File: src/rtl/m_axi_seq_pkg.sv
// Shared types and defaults for the AXI traffic test sequencer.
package m_axi_seq_pkg;

  localparam int DEF_PASS_WIDTH = 16;
  localparam int DEF_TO_WIDTH   = 24;
  localparam int DEF_GAP_CYCLES = 4;

  typedef enum logic [2:0] {
    S_IDLE = 3'd0,
    S_REQ  = 3'd1,
    S_WAIT = 3'd2,
    S_GAP  = 3'd3,
    S_DONE = 3'd4
  } state_e;

  function automatic int max_int(input int a, input int b);
    return (a > b) ? a : b;
  endfunction

endpackage

File: src/rtl/m_axi_seq_timer.sv
// Loadable down-counter with an expire flag; reused by the pass watchdog and the inter-pass gap.
module m_axi_seq_timer #(
  parameter int WIDTH = 24
) (
  input  logic             clk,
  input  logic             xrst,
  input  logic             load,
  input  logic [WIDTH-1:0] load_val,
  input  logic             dec,
  output logic             expired
);

  logic [WIDTH-1:0] cnt_q, cnt_d;

  always_comb begin
    cnt_d = cnt_q;
    if (load) begin
      cnt_d = load_val;
    end else if (dec && (cnt_q != '0)) begin
      cnt_d = cnt_q - 1'b1;
    end
  end

  always_ff @(posedge clk or negedge xrst) begin
    if (!xrst) begin
      cnt_q <= '0;
    end else begin
      cnt_q <= cnt_d;
    end
  end

  assign expired = (cnt_q == '0);

endmodule

File: src/rtl/m_axi_seq.sv
// Runs a programmed number of traffic-generator passes back to back and reports aggregate status.
//
//   state  | meaning
//   S_IDLE | wait for start
//   S_REQ  | req pulse, arm watchdog
//   S_WAIT | wait for ack or watchdog expiry
//   S_GAP  | fixed idle gap before next pass
//   S_DONE | one-cycle wrap-up, done set on exit
module m_axi_seq
  import m_axi_seq_pkg::*;
#(
  parameter int PASS_WIDTH = DEF_PASS_WIDTH,
  parameter int TO_WIDTH   = DEF_TO_WIDTH,
  parameter int GAP_CYCLES = DEF_GAP_CYCLES
) (
  input  logic                  clk,
  input  logic                  xrst,
  input  logic                  start,
  input  logic                  abort,
  input  logic [PASS_WIDTH-1:0] num_pass,
  input  logic [TO_WIDTH-1:0]   timeout,
  output logic                  req,
  input  logic                  ack,
  input  logic                  err,
  output logic                  busy,
  output logic                  done,
  output logic [PASS_WIDTH-1:0] pass_cnt,
  output logic [PASS_WIDTH-1:0] err_cnt,
  output logic [PASS_WIDTH-1:0] first_fail,
  output logic                  to_flag,
  output logic                  abort_flag
);

  localparam int TW = max_int(TO_WIDTH, 8);

  state_e                state_q, state_d;
  logic [PASS_WIDTH-1:0] num_pass_q, num_pass_d;
  logic [TO_WIDTH-1:0]   timeout_q, timeout_d;
  logic [PASS_WIDTH-1:0] pass_cnt_q, pass_cnt_d;
  logic [PASS_WIDTH-1:0] err_cnt_q, err_cnt_d;
  logic [PASS_WIDTH-1:0] first_fail_q, first_fail_d;
  logic                  to_flag_q, to_flag_d;
  logic                  abort_flag_q, abort_flag_d;
  logic                  done_q, done_d;
  logic                  req_q, req_d;
  logic                  busy_q, busy_d;

  logic                  tmr_load, tmr_dec, tmr_expired;
  logic [TW-1:0]         tmr_load_val;

  m_axi_seq_timer #(.WIDTH(TW)) u_timer (
    .clk      (clk),
    .xrst     (xrst),
    .load     (tmr_load),
    .load_val (tmr_load_val),
    .dec      (tmr_dec),
    .expired  (tmr_expired)
  );

  always_comb begin
    state_d      = state_q;
    num_pass_d   = num_pass_q;
    timeout_d    = timeout_q;
    pass_cnt_d   = pass_cnt_q;
    err_cnt_d    = err_cnt_q;
    first_fail_d = first_fail_q;
    to_flag_d    = to_flag_q;
    abort_flag_d = abort_flag_q;
    done_d       = done_q;
    tmr_load     = 1'b0;
    tmr_dec      = 1'b0;
    tmr_load_val = TW'(GAP_CYCLES - 1);

    case (state_q)
      S_IDLE: begin
        if (start) begin
          num_pass_d   = num_pass;
          timeout_d    = timeout;
          pass_cnt_d   = '0;
          err_cnt_d    = '0;
          first_fail_d = '1;
          to_flag_d    = 1'b0;
          abort_flag_d = 1'b0;
          done_d       = 1'b0;
          state_d      = (num_pass == '0) ? S_DONE : S_REQ;
        end
      end
      S_REQ: begin
        if (abort) begin
          abort_flag_d = 1'b1;
          state_d      = S_DONE;
        end else begin
          // Timer counts down to zero on the timeout-th waiting cycle.
          tmr_load     = 1'b1;
          tmr_load_val = TW'(timeout_q - 1'b1);
          state_d      = S_WAIT;
        end
      end
      S_WAIT: begin
        if (abort) begin
          abort_flag_d = 1'b1;
          state_d      = S_DONE;
        end else if (ack) begin
          pass_cnt_d = pass_cnt_q + 1'b1;
          if (err) begin
            if (err_cnt_q != '1) err_cnt_d = err_cnt_q + 1'b1;
            if (first_fail_q == '1) first_fail_d = pass_cnt_q;
          end
          if (pass_cnt_d == num_pass_q) begin
            state_d = S_DONE;
          end else begin
            tmr_load = 1'b1;
            state_d  = S_GAP;
          end
        end else if ((timeout_q != '0) && tmr_expired) begin
          to_flag_d = 1'b1;
          state_d   = S_DONE;
        end else begin
          tmr_dec = 1'b1;
        end
      end
      S_GAP: begin
        if (abort) begin
          abort_flag_d = 1'b1;
          state_d      = S_DONE;
        end else if (tmr_expired) begin
          state_d = S_REQ;
        end else begin
          tmr_dec = 1'b1;
        end
      end
      S_DONE: begin
        done_d  = 1'b1;
        state_d = S_IDLE;
      end
      default: state_d = S_IDLE;
    endcase

    req_d  = (state_d == S_REQ);
    busy_d = (state_d != S_IDLE);
  end

  always_ff @(posedge clk or negedge xrst) begin
    if (!xrst) begin
      state_q      <= S_IDLE;
      num_pass_q   <= '0;
      timeout_q    <= '0;
      pass_cnt_q   <= '0;
      err_cnt_q    <= '0;
      first_fail_q <= '1;
      to_flag_q    <= 1'b0;
      abort_flag_q <= 1'b0;
      done_q       <= 1'b0;
      req_q        <= 1'b0;
      busy_q       <= 1'b0;
    end else begin
      state_q      <= state_d;
      num_pass_q   <= num_pass_d;
      timeout_q    <= timeout_d;
      pass_cnt_q   <= pass_cnt_d;
      err_cnt_q    <= err_cnt_d;
      first_fail_q <= first_fail_d;
      to_flag_q    <= to_flag_d;
      abort_flag_q <= abort_flag_d;
      done_q       <= done_d;
      req_q        <= req_d;
      busy_q       <= busy_d;
    end
  end

  assign req        = req_q;
  assign busy       = busy_q;
  assign done       = done_q;
  assign pass_cnt   = pass_cnt_q;
  assign err_cnt    = err_cnt_q;
  assign first_fail = first_fail_q;
  assign to_flag    = to_flag_q;
  assign abort_flag = abort_flag_q;

endmodule

File: config.mk
export PLATFORM = asap7
export DESIGN_NAME = m_axi_seq
export DESIGN_NICKNAME = d
export VERILOG_FILES = /design/src/rtl/m_axi_seq_pkg.sv /design/src/rtl/m_axi_seq_timer.sv /design/src/rtl/m_axi_seq.sv
export SDC_FILE = /design/constraint.sdc
export NUM_CORES = 1
export LEC_CHECK = 0
export BUFFER_PORTS_ARGS = -buffer_cell BUFx3_ASAP7_75t_R
export CORE_AREA = 1 1 13.9 15.4
export CORNER = BC
export CTS_CLUSTER_DIAMETER = 25
export DETAILED_ROUTE_END_ITERATION = 12
export DIE_AREA = 0 0 14.9 16.4
export GPL_ROUTABILITY_DRIVEN = 0
export PLACE_DENSITY = 0.82
export SYNTH_ARGS = -nofsm -noshare
export SYNTH_HDL_FRONTEND = slang
export SYNTH_SLANG_ARGS = --single-unit
File: constraint.sdc
# times in ps, capacitances in fF
create_clock -name clk -period 400 [get_ports clk]
set_input_delay 20 -clock clk [delete_from_list [all_inputs] [get_ports clk]]
set_output_delay 20 -clock clk [all_outputs]
set_load 1 [all_outputs]
==> results.ini, run 1 <==
[setup_path]
cp.arrival_ps = 409
required_ps = 458
worstReg2RegEnd = err_cnt[14]$_DFFE_PN0P_
r2r-start = err_cnt[2]$_DFFE_PN0P_
critPathSlowestCell = DFFASRHQNx1
path_class = reg -> reg
crit_fanout = 15
startpoint_type = flop
reg2reg_depth = 8
worstSetupEndpointType = flop
path_cells = OR5x1 > OR5x1 > OR5x1 > OR5x1 > NAND2x2 > OR2x2 > INVx1 > AO32x1
ff2ff_setup_slack_ps = 49
crit_path_frequent_cell = OR5x1
max_stage_delay_ps = 60

[floorplan]
io_pins = 99
initial_core_util_pct = 57.5
placementRows = 53
die_h_um = 16.4
design.core.area_um2 = 184
die-area_um2 = 244
die_w_um = 14.9

[sta]
grt_setup_unrepaired = false
fin_skew_ps = 6.00
setup_ws_ps = 49.2
setup_viol = 0
hold_viol = 0
slew_headroom_pct = 16.4
tightestPinTransition_ps = 268
period_share_pct = 87.7
finalMaxSlewViolations = 0
fmax_mhz = 2850
tns_ps = 0
fin_hold_ws_ps = 3.81
post-route-min-period_ps = 351

[place]
post-place-ws_ps = 50.9
port_buffers = 98
dpl_cell_area_um2 = 120
dpl.hpwl_um = 1490
dp.cells = 1029

[pwr]
p_int_mw = 1.63
combPwrFrac_pct = 46.5
netSwitchingFraction_pct = 37.0
switchingPower_mw = 0.957
irDropWorstVdd_v = 0.00534
power_mw = 2.59
seqPwrFrac_pct = 34.6
powerDensity_nw_per_um2 = 19400
clkPwrFrac_pct = 18.9
leakagePower_nw = 72.8

[global_route]
grt_pass1_vias = 7561
globalRoutem4Util_pct = 3.08
use_m2_pct = 26.3
gr-total-overflow = 0
grt_max_degree = 80
use_m3_pct = 24.3
grt_pass1_wl_um = 3700
grt.busiest_layer = M2
grtUsageTotal_pct = 11.7

[finish]
final_cells = 1180
nets = 1110
fin_util_pct = 72.7
final_cell_area_um2 = 134
areaGrowthSynthToFinish_pct = 26.4
layout-drive-gt1-share_pct = 36.6
antennaDiodeCount = 0

[worst_hold_path]
worstHoldStart = abort
hold_depth = 5
min-delay-path-class = in -> reg
hold_path_end = abort_flag$_DFFE_PN0P_

[cts]
htreeDepth = 4
cts_tree = done
cts-buffers-inserted = 17
cts.sinks = 120
insertion_delay_ps = 64
cts-root-buf = BUFx4
ctsResizeCount = 0
cts_buffer_depth = 2
clk_pin_slew_worst_paths_ps = 11

[synth]
ys_types = 37
synthFlopType = DFFASRHQNx1
synth_area_um2 = 106
async_flop_share_pct = 100
synth.top_cell.area_share_pct = 43.0
yosysSeqAreaShare_pct = 43.0
syn_avg_cell_area_um2 = 0.143
yosys_register_bits = 120
synth_largest_area_cell = DFFASRHQNx1
netlist_instances = 740
yosys-top-cells-area = DFFASRHQNx1 43%, AO21x1 7.2%, XNOR2x2 5.9%, NOR2x1 4.0%, INVx1 3.4%
synth_warnings = 1
synth.most_common_cell = DFFASRHQNx1
synth_commonest_cells = 120 x DFFASRHQNx1, 87 x AO21x1, 83 x INVx1

[drt]
drc = 0
vias = 8352
drt_pass1_iterations = 4
drtAntennaViolNets = 0
drt_iter0_drc = 149
wire_per_inst_um = 1.96
wirelength_um = 2320
vias_per_cell = 7.08

[status]
status = finished, final reports clean

[job]
maxCapViolations = 0

power groups by stage:
stage / Clock, mW / Sequential (mW) / Combinational [mW]
5_1_grt: 0.504 / 0.909 / 1.25
6_report: 0.488 / 0.896 / 1.20
3_3_place_gp: 0 / 0.896 / 1.07
2_1_floorplan: 0 / 0.845 / 0.954
3_5_place_dp: 0 / 0.899 / 1.08
4_1_cts: 0.488 / 0.892 / 1.18
state kept, by name (all words and copies together) (netlist names):
signal and flops:
err_cnt 16, num_pass_q 16, first_fail 16, state_q 3, timeout_q 24, busy 1
u_timer.cnt_q 24, req 1, done 1, pass_cnt 16, abort_flag 1, to_flag 1
cells in the final DEF, fill, tap and decap left out, types with 26 or more instances in the layout:
cell	netlist	routed
AND2x2	26	26
AND3x1	33	33
AO21x1	87	87
BUFx2	39	124
BUFx3	7	112
DFFASRHQNx1	120	120
INVx1	83	83
NOR2x1	48	48
OA21x2	29	29
TIEHIx1	1	120
XNOR2x2	39	39
layout make-up:
class / count / area [um2]
multi-input combinational: 487 / 52.7
fill: 878 / 50.2
sequential: 120 / 45.5
timing repair buffer: 235 / 18.8
tie: 120 / 5.25
clock buffer: 22 / 4.16
inverter: 83 / 3.63
tap: 106 / 3.09
clock inverter: 7 / 0.539
kinds of logic after synthesis:
family,count (synthesis),synth area share [%]
and+or+nand+nor,232,21.2
AOI/OAI and AO/OA,210,21.8
buffers and inverters,132,7.11
DFF,120,43.0
xor gates and xnor gates,45,6.82
other,1,0.0414
worst max-delay path by stage:
| stage | startpoint | slack (ps) | to |
|---|---|---|---|
| floorplan | pass_cnt[4]$_DFFE_PN0P_ | 88 | u_timer.cnt_q[13]$_DFFE_PN0P_ |
| global placement | err_cnt[2]$_DFFE_PN0P_ | 54 | err_cnt[14]$_DFFE_PN0P_ |
| detailed placement | err_cnt[2]$_DFFE_PN0P_ | 51 | err_cnt[14]$_DFFE_PN0P_ |
| CTS | err_cnt[2]$_DFFE_PN0P_ | 49 | err_cnt[14]$_DFFE_PN0P_ |
| global route | err_cnt[2]$_DFFE_PN0P_ | 41 | err_cnt[14]$_DFFE_PN0P_ |
| finish | err_cnt[2]$_DFFE_PN0P_ | 49 | err_cnt[14]$_DFFE_PN0P_ |
what timing repair did:
| action | in CTS | in global routing |
|---|---|---|
| endpoints found under the hold margin | 44 | 4 |
| setup buffers | 0 | 0 |
| hold buffers | 120 | 2 |
critical path, delay by kind of cell (launching register included):
kind | cells | cell delay (ps)
DFF | 1 | 60
and+or+nand+nor | 6 | 247
buffers and inverters | 1 | 13
AOI/OAI and AO/OA | 1 | 23
routing by layer:
| layer | part of all wire (%) | routed length (um) |
|---|---|---|
| M2 | 35 | 802 |
| M3 | 52 | 1200 |
| M4 | 10 | 243 |
| M5 | 3.2 | 75 |
| M6 | 0 | 0 |
| M7 | 0 | 0 |
(Power assumes the default switching activity.)
==> run 2: changes to the inputs <==
--- a/config.mk
+++ b/config.mk
@@ -8,6 +8,7 @@
 export BUFFER_PORTS_ARGS = -buffer_cell BUFx3_ASAP7_75t_R
 export CORE_AREA = 1 1 13.9 15.4
 export CORNER = BC
+export CTS_BUF_LIST = BUFx4_ASAP7_75t_R BUFx8_ASAP7_75t_R BUFx16f_ASAP7_75t_R
 export CTS_CLUSTER_DIAMETER = 25
 export DETAILED_ROUTE_END_ITERATION = 12
 export DIE_AREA = 0 0 14.9 16.4
==> results.ini, run 2 (synthesized netlist as in run 1, its figures left out) <==
[sta]
tns_ps = 0  ; unchanged
finalMaxSlewViolations = 0  ; unchanged
setup_viol = 0  ; unchanged
period_share_pct = 89.4  ; +1.7 points
fin_hold_ws_ps = -0.931  ; -4.74 ps
slew_headroom_pct = 31.4  ; +15 points
fin_skew_ps = 11.6  ; +5.60 ps
fmax_mhz = 2800  ; -1.9%
setup_ws_ps = 42.4  ; -6.78 ps
post-route-min-period_ps = 358  ; +6.78 ps
hold_viol = 1  ; +1
grt_setup_unrepaired = false
tightestPinTransition_ps = 220  ; -48.0 ps

[setup_path]
worstSetupEndpointType = flop
startpoint_type = flop
path_class = reg -> reg
cp.arrival_ps = 416  ; +7 ps
critPathLaunch = pass_cnt[3]$_DFFE_PN0P_
r2r-start = pass_cnt[3]$_DFFE_PN0P_
ff2ff_setup_slack_ps = 42  ; -7 ps
reg2reg_depth = 9  ; +1
endpoint = u_timer.cnt_q[13]$_DFFE_PN0P_
worstReg2RegEnd = u_timer.cnt_q[13]$_DFFE_PN0P_
crit_fanout = 24  ; +9
required_ps = 459  ; about the same

[drt]
drc = 0  ; unchanged
wirelength_um = 2610  ; +12%
drt_pass1_iterations = 4  ; unchanged
vias_per_cell = 7.22  ; +2.0%
drt_iter0_drc = 179  ; +20%
wire_per_inst_um = 2.10  ; +6.9%
vias = 8956  ; +7.2%
drtAntennaViolNets = 0  ; unchanged

[cts]
cts.sinks = 120  ; unchanged
ctsHoldBuffers = 178  ; +48%
ctsResizeCount = 0  ; unchanged
cts-root-buf = BUFx4
postCtsSetupRepairBufs = 0  ; unchanged
cts-buffers-inserted = 17  ; unchanged
cts_buffer_depth = 2  ; unchanged
insertion_delay_ps = 83  ; +19 ps
cts_tree = done
clk_pin_slew_worst_paths_ps = 11  ; about the same
htreeDepth = 4  ; unchanged

[finish]
reg_top3 = timeout_q x24, u_timer.cnt_q x24
final_cell_area_um2 = 140  ; +4.5%
antennaDiodeCount = 0  ; unchanged
most-common-layout-cells = 183 x BUFx2, 120 x DFFASRHQNx1, 120 x TIEHIx1
areaGrowthSynthToFinish_pct = 32.1
mostFrequentLayoutCell = BUFx2
fin_util_pct = 76.0  ; +3.3 points
fill_cells = 808  ; -8.0%
layout-drive-gt1-share_pct = 40.0  ; +3.4 points
nets = 1171  ; +5.5%

[floorplan]
die_h_um = 16.4  ; unchanged
placementRows = 53  ; unchanged
die-area_um2 = 244  ; unchanged
design.core.area_um2 = 184  ; unchanged
die_w_um = 14.9  ; unchanged
initial_core_util_pct = 57.5  ; unchanged
io_pins = 99  ; unchanged

[status]
status = complete, but fails checks
violations = negative hold slack

[pwr]
p_int_mw = 1.78  ; +9.0%
netSwitchingFraction_pct = 36.2  ; -0.75 points
irDropWorstVdd_v = 0.00549  ; +2.9%
clkPwrFrac_pct = 23.3  ; +4.4 points
combPwrFrac_pct = 44.5  ; -2.0 points
switchingPower_mw = 1.01  ; +5.6%
leakagePower_nw = 77.3  ; +6.1%
seqPwrFrac_pct = 32.3  ; -2.3 points
powerDensity_nw_per_um2 = 20000  ; +3.1%

[global_route]
grtUsageTotal_pct = 12.7  ; +1.0 points
grt_pass1_wl_um = 3970  ; +7.4%
grt_pass1_vias = 8004  ; +5.9%
grt_max_degree = 77  ; -3.8%
gr-total-overflow = 0  ; unchanged

[place]
port_buffers = 98  ; unchanged
post-place-ws_ps = 50.9  ; unchanged
dpl_cell_area_um2 = 120  ; unchanged
dpl.hpwl_um = 1490  ; unchanged

[job]
maxCapViolations = 0  ; unchanged

[worst_hold_path]
min-delay-path-class = in -> reg

run 2: final cells by class:
cell class	count	area, um2	area share (%)
tie	120	5.25	3.76
clock inverter	9	0.656	0.470
inverter	83	3.63	2.60
timing repair buffer	296	23.3	16.7
tap	106	3.09	2.21
sequential	120	45.5	32.6
multi-input combinational	487	52.7	37.7
clock buffer	20	5.61	4.02
run 2: how the worst min path moves through the flow:
stage | from | endpoint | slack (ps) | depth (start not counted)
6_report | num_pass[7] | num_pass_q[7]$_DFFE_PN0P_ | -0.9 | 6
5_1_grt | timeout[12] | timeout_q[12]$_DFFE_PN0P_ | 0.02 | 6
4_1_cts | start | abort_flag$_DFFE_PN0P_ | 0.2 | 6
3_5_place_dp | timeout[20] | timeout_q[20]$_DFFE_PN0P_ | 34 | 2
3_3_place_gp | timeout[21] | timeout_q[21]$_DFFE_PN0P_ | 34 | 2
2_1_floorplan | xrst | first_fail[0]$_DFFE_PN1P_ | -6 | 0
run 2: power groups by stage:
stage / Sequential (mW) / Clock, mW / Combinational, mW
5_1_grt: 0.911 / 0.665 / 1.28
4_1_cts: 0.893 / 0.648 / 1.21
6_report: 0.900 / 0.649 / 1.24
2_1_floorplan: 0.845 / 0 / 0.954
3_5_place_dp: 0.899 / 0 / 1.08
3_3_place_gp: 0.896 / 0 / 1.07
run 2: worst max-delay path, stage by stage (launching register included):
cell and delay [ps]:
DFFASRHQNx1 57, OR4x1 47, BUFx3 30, NOR3x1 20, AND2x2 23, AO221x1 22
AND5x1 34, OA21x2 42, AO221x1 34, OA21x2 16
run 2: through the flow:
| stage | power [mW] | cells |
|---|---|---|
| after floorplan | 1.80 | 859 |
| after global placement | 1.96 | 1029 |
| after detailed placement | 1.98 | 1029 |
| after CTS | 2.75 | 1236 |
| after global routing | 2.86 | 1241 |
| final | 2.79 | 1241 |
run 2: layer usage:
metal  wire, um  up-vias  GRT usage [%]
M6            0        0              0
M2          817     4860           27.8
M4          313       88           2.89
M5          110        0           3.95
M3         1360      766           27.2
M1            -     3242              -
M7            0        -              0
==> run 3: changes to the inputs <==
--- a/config.mk
+++ b/config.mk
@@ -5,15 +5,16 @@
 export SDC_FILE = /design/constraint.sdc
 export NUM_CORES = 1
 export LEC_CHECK = 0
+export ABC_AREA = 1
 export BUFFER_PORTS_ARGS = -buffer_cell BUFx3_ASAP7_75t_R
-export CORE_AREA = 1 1 13.9 15.4
+export CORE_AREA = 1 1 15 16.6
 export CORNER = BC
 export CTS_BUF_LIST = BUFx4_ASAP7_75t_R BUFx8_ASAP7_75t_R BUFx16f_ASAP7_75t_R
 export CTS_CLUSTER_DIAMETER = 25
 export DETAILED_ROUTE_END_ITERATION = 12
-export DIE_AREA = 0 0 14.9 16.4
+export DIE_AREA = 0 0 16 17.6
 export GPL_ROUTABILITY_DRIVEN = 0
-export PLACE_DENSITY = 0.82
+export PLACE_DENSITY = 0.83
 export SYNTH_ARGS = -nofsm -noshare
 export SYNTH_HDL_FRONTEND = slang
 export SYNTH_SLANG_ARGS = --single-unit
==> results.ini, run 3 <==
[sta]
post-route-min-period_ps = 357  ; -0.324 ps
tns_ps = 0  ; unchanged
fmax_mhz = 2800  ; about the same
tightestPinTransition_ps = 211  ; -9.08 ps
grt_setup_unrepaired = false
setup_viol = 0  ; unchanged
finalMaxSlewViolations = 0  ; unchanged
period_share_pct = 89.3  ; about the same
fin_skew_ps = 7.61  ; -3.99 ps
slew_headroom_pct = 34.2  ; +2.8 points
hold_viol = 0  ; -1

[worst_hold_path]
min-delay-path-class = in -> reg

[synth]
synth.top_cell.area_share_pct = 35.7  ; -7.3 points
synth_warnings = 1  ; unchanged
async_flop_share_pct = 100  ; unchanged
yosysSeqAreaShare_pct = 35.7  ; -7.3 points
netlist_instances = 932  ; +26%
yosys_register_bits = 120  ; unchanged
synth_largest_area_cell = DFFASRHQNx1
syn_avg_cell_area_um2 = 0.137  ; -4.4%
ys_types = 37  ; unchanged
synth_commonest_cells = 134 x INVx1, 120 x DFFASRHQNx1, 114 x NOR2x1
synth_area_um2 = 127  ; +20%
yosys-top-cells-area = DFFASRHQNx1 36%, NOR2x1 7.8%, NAND2x1 5.3%, AOI21x1 5.2%, NAND3x2 5.0%
synth.most_common_cell = INVx1
synthFlopType = DFFASRHQNx1

[pwr]
irDropWorstVdd_v = 0.00646  ; +18%
powerDensity_nw_per_um2 = 20000  ; +0.37%
leakagePower_nw = 86.7  ; +12%

[setup_path]
critPathSlowestCell = DFFASRHQNx1
cp_top_family = simple AND/OR/NAND/NOR gates
crit_fanout = 18  ; -25%
max_stage_delay_ps = 71  ; +14 ps
required_ps = 468  ; +10 ps
cp_num_buf_inv = 3  ; +2
worstSetupEndpointType = flop
path_class = reg -> reg
cp.arrival_ps = 426  ; +9 ps
ff2ff_setup_slack_ps = 43  ; about the same
path_cells = NOR2x2 > NAND2x2 > NOR2x2 > NAND2x1 > INVx1 > NOR2x1 > XOR2x1 > NOR2x1 > INVx1 > NOR2x1 > AOI21x1 > AOI21x1 > BUFx3 > NAND3x1 > OAI21x1
startpoint_type = flop
crit_path_frequent_cell = NOR2x1

[global_route]
grt_pass1_vias = 9506  ; +19%
gr-total-overflow = 0  ; unchanged
grtUsageTotal_pct = 13.3  ; +0.60 points
grt_pass1_wl_um = 4800  ; +21%
grt_max_degree = 56  ; -27%

[drt]
drt_pass1_iterations = 4  ; unchanged
wire_per_inst_um = 2.09  ; -0.45%
wirelength_um = 3000  ; +15%
drt_iter0_drc = 191  ; +6.7%
drt-m2-wl_um = 920  ; +13%
m4WireLength_um = 328  ; +4.8%
vias_per_cell = 6.85  ; -5.1%
drc = 0  ; unchanged
routed-wl-m3_um = 1610  ; +18%
drtAntennaViolNets = 0  ; unchanged
vias = 9843  ; +9.9%

[place]
port_buffers = 98  ; unchanged
dpl.hpwl_um = 1870  ; +26%
dpl_cell_area_um2 = 140  ; +17%

[finish]
antennaDiodeCount = 0  ; unchanged
reg_top3 = timeout_q x24, u_timer.cnt_q x24
mostFrequentLayoutCell = BUFx2
nets = 1356  ; +16%
final_cell_area_um2 = 160  ; +14%
areaGrowthSynthToFinish_pct = 25.6
most-common-layout-cells = 179 x BUFx2, 134 x INVx1, 120 x DFFASRHQNx1, 120 x TIEHIx1, 114 x NOR2x1
layout-drive-gt1-share_pct = 33.8  ; -6.2 points

[cts]
insertion_delay_ps = 80  ; -3 ps
cts_buffer_depth = 2  ; unchanged
cts_tree = done
htreeDepth = 4  ; unchanged
cts-buffers-inserted = 17  ; unchanged
cts.sinks = 120  ; unchanged
cts-root-buf = BUFx4
postCtsSetupRepairBufs = 0  ; unchanged
clk_pin_slew_worst_paths_ps = 12  ; about the same
ctsResizeCount = 0  ; unchanged

[floorplan]
die_w_um = 16  ; +7.4%
io_pins = 99  ; unchanged
design.core.area_um2 = 214  ; +17%
die-area_um2 = 282  ; +15%
placementRows = 57  ; +7.5%
die_h_um = 17.6  ; +7.3%
initial_core_util_pct = 59.4  ; +1.9 points

[job]
maxCapViolations = 0  ; unchanged

[status]
status = finished, final reports clean

## run 3: layer usage
metal | global-route usage [%] | part of all wire [%]
M7 | 0.246 | 0.20
M4 | 3.33 | 11
M5 | 4.46 | 4.7
M6 | 0 | 0
M2 | 27.0 | 31
M3 | 29.7 | 53
## run 3: final timing paths
path,cells past startpoint,from,endpoint
worst min register to register,1,done$_DFFE_PN0P_,done$_DFFE_PN0P_
worst max-delay path,15,pass_cnt[0]$_DFFE_PN0P_,u_timer.cnt_q[17]$_DFFE_PN0P_
min in group asynchronous,5,xrst,first_fail[11]$_DFFE_PN1P_
worst max register to register,15,pass_cnt[0]$_DFFE_PN0P_,u_timer.cnt_q[17]$_DFFE_PN0P_
max in group asynchronous,5,xrst,timeout_q[9]$_DFFE_PN0P_
worst min-delay path,6,timeout[1],timeout_q[1]$_DFFE_PN0P_
## run 3: area by class of cell
cell class                 instances  area (um2)
fill                             947        54.6
inverter                         146        6.59
multi-input combinational        618        69.8
timing repair buffer             287        22.6
clock inverter                    15        1.60
tie                              120        5.25
tap                              114        3.32
sequential                       120        45.5
clock buffer                      17        5.23
## run 3: logic make-up after synthesis
| logic type | count (synthesis) | share of synthesized area [%] |
|---|---|---|
| DFF | 120 | 35.7 |
| buffers and inverters | 193 | 9.43 |
| xor gates and xnor gates | 41 | 5.20 |
| and+or+nand+nor | 374 | 32.5 |
| other | 1 | 0.0344 |
| AOI/OAI and AO/OA | 203 | 17.1 |
## run 3: worst reg2reg max path: cells and delay by family, from the launching register on
| family | cells | stage delay, ps |
|---|---|---|
| simple gates | 8 | 154 |
| flops | 1 | 71 |
| buf+inv | 3 | 62 |
| compound gates | 3 | 40 |
| xor+xnor | 1 | 19 |
## run 3: metrics by stage
| stage | setup slack [ps] | hold slack (ps) | std cells | total power, mW | util [%] |
|---|---|---|---|---|---|
| final | 42.7 | 1.47 | 1437 | 3.20 | 74.6 |
| after global routing | 32.5 | 0.0975 | 1437 | 3.29 | 74.6 |
| after CTS | 47.6 | 0.00355 | 1437 | 3.17 | 74.6 |
| after detailed placement | 57.5 | 34.2 | 1226 | 2.36 | 65.3 |
| after global placement | 63.5 | 34.2 | 1226 | 2.34 | 65.3 |
| after floorplan | 102 | -5.79 | 1051 | 2.17 | - |
## run 3: repair_timing
item	in CTS	in global routing
endpoints found under the hold margin	105	0
endpoints found under the setup margin	0	0
hold buffers	179	0
## run 3: report_power, final
group / switching, mW / internal, mW / leakage [nW]
Combinational: 0.893 / 0.764 / 66.9
Clock: 0.258 / 0.416 / 6.37
Sequential: 0.191 / 0.682 / 13.4
